<file path="src/rtl/div_scheduler.sv">
// In-order queue of divide/remainder ops feeding a single multi-cycle divider, with
// CDB arbitration for the finished result and flush handling for in-flight work.
module div_scheduler #(
    parameter int unsigned DEPTH = 4
) (
    input  logic                     clk,
    input  logic                     reset,
    input  logic                     disp_valid,
    output logic                     disp_ready,
    input  logic [3:0]               disp_rob,
    input  logic [3:0]               disp_op,
    input  logic [31:0]              disp_a,
    input  logic [31:0]              disp_b,
    output logic                     div_valid_in,
    input  logic                     div_ready,
    output logic [3:0]               div_rob,
    output logic [3:0]               div_op,
    output logic [31:0]              div_dividend,
    output logic [31:0]              div_divisor,
    input  logic                     div_valid_out,
    input  logic [3:0]               div_rob_done,
    input  logic [31:0]              div_result,
    output logic                     div_yumi,
    output logic                     cdb_req,
    input  logic                     cdb_gnt,
    output logic [3:0]               cdb_rob,
    output logic [31:0]              cdb_result,
    input  logic                     flush,
    output logic [$clog2(DEPTH):0]   count
);

    localparam int unsigned PtrW = $clog2(DEPTH);
    localparam int unsigned CntW = PtrW + 1;
    localparam logic [CntW-1:0] DepthCnt = CntW'(DEPTH);

    typedef enum logic [1:0] {StIdle, StBusy, StDrain} state_e;

    state_e            state_q;
    logic [PtrW-1:0]   wr_ptr_q, rd_ptr_q;
    logic [CntW-1:0]   count_q, count_d;

    logic [3:0]        rob_mem [DEPTH];
    logic [3:0]        op_mem  [DEPTH];
    logic [31:0]       a_mem   [DEPTH];
    logic [31:0]       b_mem   [DEPTH];

    logic push, pop;

    // Ready depends only on registered occupancy, never on a same-cycle issue.
    assign disp_ready = (count_q < DepthCnt);
    assign push       = disp_valid & disp_ready & ~flush;
    assign pop        = (state_q == StIdle) & (count_q != '0) & div_ready & ~flush;

    assign div_valid_in = pop;
    assign div_rob      = rob_mem[rd_ptr_q];
    assign div_op       = op_mem[rd_ptr_q];
    assign div_dividend = a_mem[rd_ptr_q];
    assign div_divisor  = b_mem[rd_ptr_q];

    // A flush in BUSY kills the broadcast that same cycle; DRAIN silently discards.
    assign cdb_req    = (state_q == StBusy) & div_valid_out & ~flush;
    assign cdb_rob    = div_rob_done;
    assign cdb_result = div_result;

    always_comb begin
        div_yumi = 1'b0;
        unique case (state_q)
            StBusy:  div_yumi = cdb_req & cdb_gnt;
            StDrain: div_yumi = div_valid_out;
            default: div_yumi = 1'b0;
        endcase
    end

    always_comb begin
        count_d = count_q;
        if (push && !pop) begin
            count_d = count_q + 1'b1;
        end else if (!push && pop) begin
            count_d = count_q - 1'b1;
        end
    end

    assign count = count_q;

    always_ff @(posedge clk) begin
        if (push) begin
            rob_mem[wr_ptr_q] <= disp_rob;
            op_mem[wr_ptr_q]  <= disp_op;
            a_mem[wr_ptr_q]   <= disp_a;
            b_mem[wr_ptr_q]   <= disp_b;
        end
    end

    always_ff @(posedge clk or negedge reset) begin
        if (!reset) begin
            wr_ptr_q <= '0;
            rd_ptr_q <= '0;
            count_q  <= '0;
        end else if (flush) begin
            wr_ptr_q <= '0;
            rd_ptr_q <= '0;
            count_q  <= '0;
        end else begin
            if (push) wr_ptr_q <= wr_ptr_q + 1'b1;
            if (pop)  rd_ptr_q <= rd_ptr_q + 1'b1;
            count_q <= count_d;
        end
    end

    always_ff @(posedge clk or negedge reset) begin
        if (!reset) begin
            state_q <= StIdle;
        end else begin
            unique case (state_q)
                StIdle: begin
                    if (pop) state_q <= StBusy;
                end
                StBusy: begin
                    if (flush) begin
                        state_q <= StDrain;
                    end else if (div_yumi) begin
                        state_q <= StIdle;
                    end
                end
                StDrain: begin
                    if (div_yumi) state_q <= StIdle;
                end
                default: state_q <= StIdle;
            endcase
        end
    end

endmodule

</file>
<file path="config.mk">
export PLATFORM = asap7
export DESIGN_NAME = div_scheduler
export DESIGN_NICKNAME = d
export VERILOG_FILES = /design/src/rtl/div_scheduler.sv
export SDC_FILE = /design/constraint.sdc
export NUM_CORES = 1
export LEC_CHECK = 0
export ABC_AREA = 1
export ABC_CLOCK_PERIOD_IN_PS = 740
export BUFFER_PORTS_ARGS = -buffer_cell BUFx2_ASAP7_75t_R
export CAP_MARGIN = 20
export CELL_PAD_IN_SITES_DETAIL_PLACEMENT = 0
export CELL_PAD_IN_SITES_GLOBAL_PLACEMENT = 1
export CORE_MARGIN = 2
export CORE_UTILIZATION = 40
export CORNER = TC
export CTS_BUF_LIST = BUFx4_ASAP7_75t_R BUFx8_ASAP7_75t_R BUFx16f_ASAP7_75t_R
export DETAILED_ROUTE_END_ITERATION = 8
export PLACE_DENSITY = 0.79
export SLEW_MARGIN = 20
export SYNTH_ARGS = -nofsm -noshare
export SYNTH_HDL_FRONTEND = slang
export SYNTH_SLANG_ARGS = --single-unit
</file>
<file path="constraint.sdc">
# times in ps, capacitances in fF
create_clock -name clk -period 740 [get_ports clk]
set_input_delay 148 -clock clk [delete_from_list [all_inputs] [get_ports clk]]
set_output_delay 148 -clock clk [all_outputs]
set_load 0.5 [all_outputs]
</file>
==> run metrics, run 1 <==
initial drt markers 325; I/O Buffers 157; total track usage 6.52%; clk slew on worst S/H paths 16 ps; Fmax 1860 MHz; Synth async-reset ratio 3.03%; Routed WL per cell 2.25 um; unrepaired setup endpoints after global routing no; nets@finish 1616; setup violators final 0; sequential fraction of the synthesis area 46.4%; CTS Sinks 297; DRC 0; n_diodes 0; Filler cells 2269; CP Data Required Time 592 ps; largest net degree at the start of global routing 146; leakage power total 169 nW; final WL 3.75 mm; row count 79; Cell variety after synth 26; via count 12121; Max FO, Critical Path 50; first-pass GRT wire length 5.80 mm; footprint of the multi-input gates 87.4 um2; detailed-placement wirelength estimate 2.28 mm; end-of-flow core utilization 43.9%; vias per cell 7.27; grt total ovfl 0; First-pass DRT Iterations 4; run status completed; final period utilization 72.8%; Syn. warnings 1; most common cell after layout, fill and taps aside AO21x1; CP Class flop to primary output; Tot Pwr 2.20 mW; shortest period the worst path allows 539 ps; Reg2Reg Setup Slack 323 ps; Clk Latency, worst-skew pair 84 ps; die extent in x 25.7 um; power per cell area 10900 mW/mm2; area grow syn2layout 7.57%; worst hold path type input port to async pin; worst-margin pin slew 230 ps; VDD IR-drop max 4.22 mV; Die Y 25.7 um; setup bufs post-CTS 0; CP Capture Type primary output; share of layout cells above drive strength 1 14.4%; Yosys reg bits 297; total CTS buffers 17; commonest non-fill, non-tap cells in the layout AO21x1, NOR2x1, DFFHQNx1; Max Root-Sink Buffers 3; relative slew slack 28.0%; TNS Setup 0 ps; # IOs 230; GP Congestion 0.530; core region area 461 um2; Root Buffer BUFx8; maxcap violations 0; worst endpoint data arrival time 391 ps; die area 660 um2; crit path launch type flop; Fin. Hold Viols 0; vias in the first global route 10890; cells after synthesis 1446; cts hold-fix bufs 0; WHS 60.3 ps; Starting Density 40.9%; CTS H-tree lvls 1; Worst Skew 7.02 ps; post_cts resized 0; Final ANT Viol Nets 0; cell area after synthesis 188 um2; main flop type after synthesis DFFHQNx1; TritonCTS clock tree built; FF/Latch Area 87.4 um2; Slew Viols, Final 0; Avg Cell Area, Syn 0.130 um2
==> registers in the layout, summed over array words and instances, names as in the netlist <==
name	count
rob_mem	16
wr_ptr_q	2
state_q	2
op_mem	16
count	3
b_mem	128
rd_ptr_q	2
a_mem	128
==> metal layers <==
metal | GRT usage, % | vias up | routed length (um)
M2 | 16.3 | 6548 | 1660
M6 | 0.218 | 0 | 11
M4 | 2.23 | 143 | 316
M3 | 11.8 | 513 | 1630
M1 | - | 4889 | -
M7 | 0 | - | 0
M5 | 1.46 | 28 | 134
==> critical path, cell delays in order, from the launching register on <==
cell and delay, ps:
DFFASRHQNx1 73, INVx4 33, BUFx16f 37, BUFx24 40
AO21x1 33, AO21x1 24, NAND2x1 15, BUFx2 21
==> cells in the mapped netlist, types with 2 or more instances <==
| cell type | count | area [um2] |
|---|---|---|
| NAND3x1 | 2 | 0.321 |
| AND3x1 | 5 | 0.437 |
| DFFASRHQNx1 | 9 | 3.41 |
| DFFHQNx1 | 288 | 84.0 |
| AOI21x1 | 6 | 0.700 |
| NOR2x2 | 2 | 0.292 |
| NOR2x1 | 294 | 25.7 |
| OAI21x1 | 6 | 0.700 |
| BUFx4f | 7 | 0.816 |
| AO21x1 | 581 | 50.8 |
| NAND2x1 | 79 | 6.91 |
| BUFx6f | 17 | 2.48 |
| INVx1 | 11 | 0.481 |
| OA21x2 | 2 | 0.204 |
| AND2x2 | 4 | 0.350 |
| BUFx2 | 94 | 6.85 |
| BUFx3 | 30 | 2.62 |
==> power breakdown <==
group | switching (mW) | internal [mW] | leakage, nW | total, mW
clock network | 0.163 | 0.185 | 10.4 | 0.348
registers | 0.164 | 0.913 | 66.5 | 1.08
logic | 0.311 | 0.463 | 91.7 | 0.773
total | 0.638 | 1.56 | 169 | 2.20
==> cells by family (layout without fill, tap and decap cells) <==
| family | after synthesis | count (layout) | share of synthesized area, % |
|---|---|---|---|
| flip-flops | 297 | 297 | 46.4 |
| adder cells (fa/ha/maj) | 1 | 1 | 0.108 |
| buffers and inverters | 161 | 217 | 7.11 |
| AND/OR/NAND/NOR | 390 | 390 | 18.4 |
| other | 1 | 9 | 0.0232 |
| AO/OA/AOI/OAI | 596 | 596 | 27.9 |
==> final timing paths <==
kind | start | endpoint | cells after the start
max in group asynchronous | reset | wr_ptr_q[1] | 1
worst min register to register | b_mem[3][24] | b_mem[3][24] | 2
worst max-delay path | rd_ptr_q[0] | div_rob[0] | 7
worst min-delay path | reset | count[2] | 1
worst max register to register | count[2] | b_mem[1][13] | 7
min in group clk | b_mem[3][24] | b_mem[3][24] | 2
==> per-stage QoR <==
| step | instances | setup WS [ps] | cell area (um2) |
|---|---|---|---|
| after floorplan | 1454 | 347 | 189 |
| after CTS | 1664 | 178 | 201 |
| after global routing | 1668 | 188 | 202 |
| after detailed placement | 1635 | 261 | 194 |
| after global placement | 1635 | 264 | 194 |
| final | 1668 | 201 | 202 |
==> layout make-up <==
class	instances	area share (%)
multi-input combinational	987	43.2
sequential	297	43.2
timing repair buffer	175	7.50
clock buffer	24	3.19
tap	158	2.28
inverter	13	0.331
tie	9	0.194
clock inverter	5	0.180
(Power assumes the default switching activity.)
==> inputs of run 2 (changes only) <==
--- a/config.mk
+++ b/config.mk
@@ -6,7 +6,7 @@
 export NUM_CORES = 1
 export LEC_CHECK = 0
 export ABC_AREA = 1
-export ABC_CLOCK_PERIOD_IN_PS = 740
+export ABC_CLOCK_PERIOD_IN_PS = 440
 export BUFFER_PORTS_ARGS = -buffer_cell BUFx2_ASAP7_75t_R
 export CAP_MARGIN = 20
 export CELL_PAD_IN_SITES_DETAIL_PLACEMENT = 0
@@ -16,7 +16,7 @@
 export CORNER = TC
 export CTS_BUF_LIST = BUFx4_ASAP7_75t_R BUFx8_ASAP7_75t_R BUFx16f_ASAP7_75t_R
 export DETAILED_ROUTE_END_ITERATION = 8
-export PLACE_DENSITY = 0.79
+export PLACE_DENSITY = 0.82
 export SLEW_MARGIN = 20
 export SYNTH_ARGS = -nofsm -noshare
 export SYNTH_HDL_FRONTEND = slang
==> constraint.sdc (replaced) <==
# times in ps, capacitances in fF
create_clock -name clk -period 440 [get_ports clk]
set_input_delay 88 -clock clk [delete_from_list [all_inputs] [get_ports clk]]
set_output_delay 88 -clock clk [all_outputs]
set_load 0.5 [all_outputs]
==> run 2 against run 1 <==
Via count increased by 0.45%. Worst hold slack got worse by 53 ps. Largest power group unchanged. Clock skew rose by 6.3 ps. Clock-buffer cell count unchanged. Wire length up 2.5%. Power is 69% higher. Sequential share of layout area fell by 0.31 points. Sequential power rose by 68%. Combinational power grew 69%. Final cell count up 0.72%. Largest cell class unchanged.
==> run metrics, run 2 (synthesis results as in run 1) <==
vias per cell 7.25; Fin. Hold Viols 0; shortest period the worst path allows 426 ps; CP Data Required Time 352 ps; # IOs 230; Starting Density 40.9%; VDD IR-drop max 7.59 mV; Die Y 25.7 um; die area 660 um2; I/O Buffers 157; leakage power total 171 nW; via count 12176; combinational group share of total power 35.2%; clk slew on worst S/H paths 19 ps; peak per-stage delay on the critical path 59 ps; top layer in use M6; die extent in x 25.7 um; sequential group share of total power 48.8%; detailed-placement wirelength estimate 2.40 mm; n_diodes 0; TNS Setup 0 ps; M4 routed WL 372 um; vias in the first global route 11133; total track usage 6.64%; CTS Sinks 297; Max FO, Critical Path 24; commonest non-fill, non-tap cells in the layout AO21x1, NOR2x1, DFFHQNx1; worst endpoint data arrival time 338 ps; cell with the largest stage delay on the worst path DFFASRHQNx1; sw power 1.09 mW; Root Buffer BUFx8; First-pass DRT Iterations 4; worst-margin pin slew 169 ps; Filler cells 2225; crit path launch type flop; Final ANT Viol Nets 0; Routed WL per cell 2.29 um; area grow syn2layout 8.36%; Slew Viols, Final 0; CP Capture Type primary output; GP Congestion 0.539; final WL 3.84 mm; initial drt markers 298; nets@finish 1627; CP Class flop to primary output; WHS 7.08 ps; M3 wire length 1.70 mm; largest net degree at the start of global routing 146; DRC 0; row count 79; Clk Latency, worst-skew pair 92 ps; first-pass GRT wire length 5.92 mm; top cell family by delay on the critical path buffers and inverters; P_int 2.62 mW; final period utilization 96.8%; unrepaired setup endpoints after global routing no; maxcap violations 0; Worst Skew 13.3 ps; core region area 461 um2; top flop regs a_mem: 128 flops, b_mem: 128 flops; power per cell area 18200 mW/mm2; M2 WL 1.63 mm; worst hold path type input port to async pin; relative slew slack 47.2%; clock share of power 16.0%; most common cell after layout, fill and taps aside AO21x1; Max Root-Sink Buffers 3; sw frac 29.4%; share of layout cells above drive strength 1 15.1%; Fmax 2350 MHz; CTS H-tree lvls 1; run status completed; Reg2Reg Setup Slack 73 ps; total CTS buffers 18; WP buf/inv 4; setup violators final 0; grt total ovfl 0; CP Cell Sequence BUFx6f -> INVx5 -> BUFx6f -> AO21x1 -> AO21x1 -> NAND2x1 -> BUFx2; TritonCTS clock tree built
run 2: cell count changes in the layout (fill, tap and decap cells not counted):
| cell | delta |
|---|---|
| BUFx12f | +1 |
| BUFx3 | +4 |
| BUFx4 | +2 |
| INVx5 | +1 |
| BUFx8 | -2 |
| BUFx10 | +1 |
| INVx4 | -1 |
| BUFx2 | +1 |
| BUFx6f | +3 |
| BUFx24 | -1 |
| CKINVDCx6p67 | +1 |
| INVx2 | +1 |
| CKINVDCx8 | +1 |
run 2: metrics by stage:
| step | std cells | area, um2 | setup slack [ps] | power, mW | util, % |
|---|---|---|---|---|---|
| 2_1_floorplan | 1454 | 189 | 154 | 2.89 | - |
| 3_3_place_gp | 1644 | 196 | 75.7 | 3.13 | 42.5 |
| 3_5_place_dp | 1644 | 196 | 69.6 | 3.15 | 42.5 |
| 4_1_cts | 1679 | 204 | 13.6 | 3.73 | 44.2 |
| 5_1_grt | 1680 | 204 | 0.360 | 3.85 | 44.3 |
| 6_report | 1680 | 204 | 13.9 | 3.71 | 44.3 |
run 2: layout make-up:
cell class / instances / area [um2] / area share (%)
tap: 158 / 4.61 / 2.26
clock buffer: 24 / 6.31 / 3.10
multi-input combinational: 987 / 87.4 / 42.9
tie: 9 / 0.394 / 0.193
sequential: 297 / 87.4 / 42.8
clock inverter: 7 / 1.04 / 0.508
inverter: 13 / 0.685 / 0.336
timing repair buffer: 184 / 16.1 / 7.88
timing repair inverter: 1 / 0.0583 / 0.0286
run 2: path summary, 6_finish.rpt:
| check | start | endpoint | cells past startpoint |
|---|---|---|---|
| max in group asynchronous | reset | rd_ptr_q[1] | 2 |
| hold / removal | reset | state_q[0] | 2 |
| setup / recovery | rd_ptr_q[0] | div_dividend[15] | 7 |
| hold reg to reg | b_mem[0][16] | b_mem[0][16] | 2 |
| setup reg to reg | count[2] | b_mem[1][2] | 7 |
| min in group clk | disp_a[1] | a_mem[3][1] | 2 |
run 2: power groups by stage:
stage / registers, mW / clock network [mW] / logic (mW)
final: 1.81 / 0.594 / 1.31
after global routing: 1.84 / 0.625 / 1.39
after CTS: 1.81 / 0.602 / 1.32
after detailed placement: 1.84 / 0 / 1.31
after global placement: 1.84 / 0 / 1.30
after floorplan: 1.81 / 0 / 1.07
run 2: per-layer routing:
layer | vias to the layer above | global-route usage [%]
M2 | 6513 | 16.2
M5 | 14 | 1.46
M7 | - | 0
M3 | 588 | 12.4
M1 | 4912 | -
M6 | 0 | 0.0727
M4 | 149 | 2.43
run 2: timing repair:
action	4_1_cts	5_1_grt
gates resized for setup	1	3
hold buffers	1	0
endpoints found under the setup margin	48	55
setup buffers	2	0
pin swaps	0	4
cloned	1	1
endpoints found under the hold margin	9	0
==> inputs of run 3 (changes only) <==
--- a/config.mk
+++ b/config.mk
@@ -12,11 +12,12 @@
 export CELL_PAD_IN_SITES_DETAIL_PLACEMENT = 0
 export CELL_PAD_IN_SITES_GLOBAL_PLACEMENT = 1
 export CORE_MARGIN = 2
-export CORE_UTILIZATION = 40
+export CORE_UTILIZATION = 32
 export CORNER = TC
 export CTS_BUF_LIST = BUFx4_ASAP7_75t_R BUFx8_ASAP7_75t_R BUFx16f_ASAP7_75t_R
 export DETAILED_ROUTE_END_ITERATION = 8
-export PLACE_DENSITY = 0.82
+export GPL_TIMING_DRIVEN = 0
+export PLACE_DENSITY = 0.69
 export SLEW_MARGIN = 20
 export SYNTH_ARGS = -nofsm -noshare
 export SYNTH_HDL_FRONTEND = slang
==> run 3 against run 2 <==
Via count grew 11%. Largest cell class unchanged. Non-clock buffer count grew 157. Critical path depth is the same.
==> run metrics, run 3 (synthesis results as in run 1) <==
run status completed; CP Data Required Time 352 ps; share of layout cells above drive strength 1 22.9%; DRC 0; vias in the first global route 12378; Slew Viols, Final 0; total track usage 7.50%; power per cell area 17500 mW/mm2; vias per cell 7.26; total CTS buffers 18; largest net degree at the start of global routing 26; clk slew on worst S/H paths 18 ps; Clk Latency, worst-skew pair 88 ps; Non-Filler Instances 1856; initial drt markers 219; Die Y 28.3 um; setup violators final 0; I/O Buffers 192; Tot Pwr 3.78 mW; relative slew slack 76.2%; n_diodes 0; First-pass DRT Iterations 4; CTS H-tree lvls 1; top flop regs a_mem: 128 flops, b_mem: 128 flops; TNS Setup 0 ps; Max FO, Critical Path 10; core region area 581 um2; CP Capture Type primary output; Routed WL per cell 2.77 um; placed insts 1824; CP Class flop to primary output; Max Root-Sink Buffers 3; Root Buffer BUFx8; Fin. Hold Viols 0; leakage power total 185 nW; Filler cells 2777; Starting Density 32.4%; Final ANT Viol Nets 0; Fmax 2330 MHz; commonest non-fill, non-tap cells in the layout AO21x1, NOR2x1, DFFHQNx1; worst hold path type input port to async pin; nets@finish 1783; GP Congestion 0.549; VDD IR-drop max 3.91 mV; final WL 5.14 mm; final period utilization 97.4%; worst-margin pin slew 76.1 ps; area grow syn2layout 14.4%; die extent in x 28.3 um; most common cell after layout, fill and taps aside AO21x1; Worst Skew 8.09 ps; first-pass GRT wire length 7.51 mm; FF/Latch Area 87.4 um2; grt total ovfl 0; TritonCTS clock tree built; row count 89; maxcap violations 0; crit path launch type flop; worst endpoint data arrival time 340 ps; via count 13470; detailed-placement wirelength estimate 3.61 mm; die area 798 um2; shortest period the worst path allows 428 ps; # IOs 230; CTS Sinks 297; unrepaired setup endpoints after global routing yes; footprint of the multi-input gates 87.4 um2
-- run 3: area by class of cell --
type	count	share of cell area (%)
Inverter	13	0.291
Tap cell	178	2.41
Buffer	148	5.99
Timing Repair Buffer	193	6.54
Multi-Input combinational cell	987	40.6
Clock buffer	23	2.95
Clock inverter	8	0.433
Tie cell	9	0.183
Sequential cell	297	40.6
-- run 3: worst paths after layout --
kind                         startpoint                to  slack (ps)  depth (start not counted)
setup / recovery            rd_ptr_q[0]  div_dividend[12]          12                          7
hold / removal                    reset        state_q[1]          11                          2
setup reg to reg               count[2]      b_mem[1][25]         139                          8
hold reg to reg            b_mem[1][28]      b_mem[1][28]          71                          2
max in group asynchronous         reset       wr_ptr_q[1]         408                          2
min in group clk                  flush        state_q[1]          21                          2
-- run 3: worst max-delay path, stage by stage (launching register included) --
cell	delay [ps]
DFFASRHQNx1	61
INVx1	16
BUFx2	40
BUFx2	44
AO21x1	29
AO21x1	24
NAND2x1	15
BUFx2	21
-- run 3: metal layers --
layer | track usage (%) | routed length (um) | vias up
M7 | 0 | 0 | -
M6 | 0 | 0 | 0
M5 | 2.01 | 239 | 2
M4 | 2.62 | 485 | 156
M3 | 13.8 | 2220 | 733
M2 | 18.3 | 2190 | 7355
M1 | - | - | 5224
-- run 3: repair_timing --
action | in CTS | in global routing
hold buffers | 1 | 0
setup endpoints to repair | 50 | 58
pin swaps | 0 | 0
endpoints found under the hold margin | 9 | 0
resized for setup | 2 | 7
setup buffers | 0 | 0
-- run 3: power by group --
| part | internal (mW) | switching (mW) |
|---|---|---|
| registers | 1.53 | 0.274 |
| logic | 0.798 | 0.561 |
| clock network | 0.314 | 0.296 |
-- run 3: metrics by stage --
step	utilization (%)	hold WS (ps)	area [um2]	setup WS, ps
after floorplan	-	66.8	189	154
after global placement	35.7	70.5	208	79.1
after detailed placement	35.7	70.4	208	80.9
after CTS	37.0	8.44	215	0.841
after global routing	37.0	6.40	215	-7.32
final	37.0	10.9	215	11.7
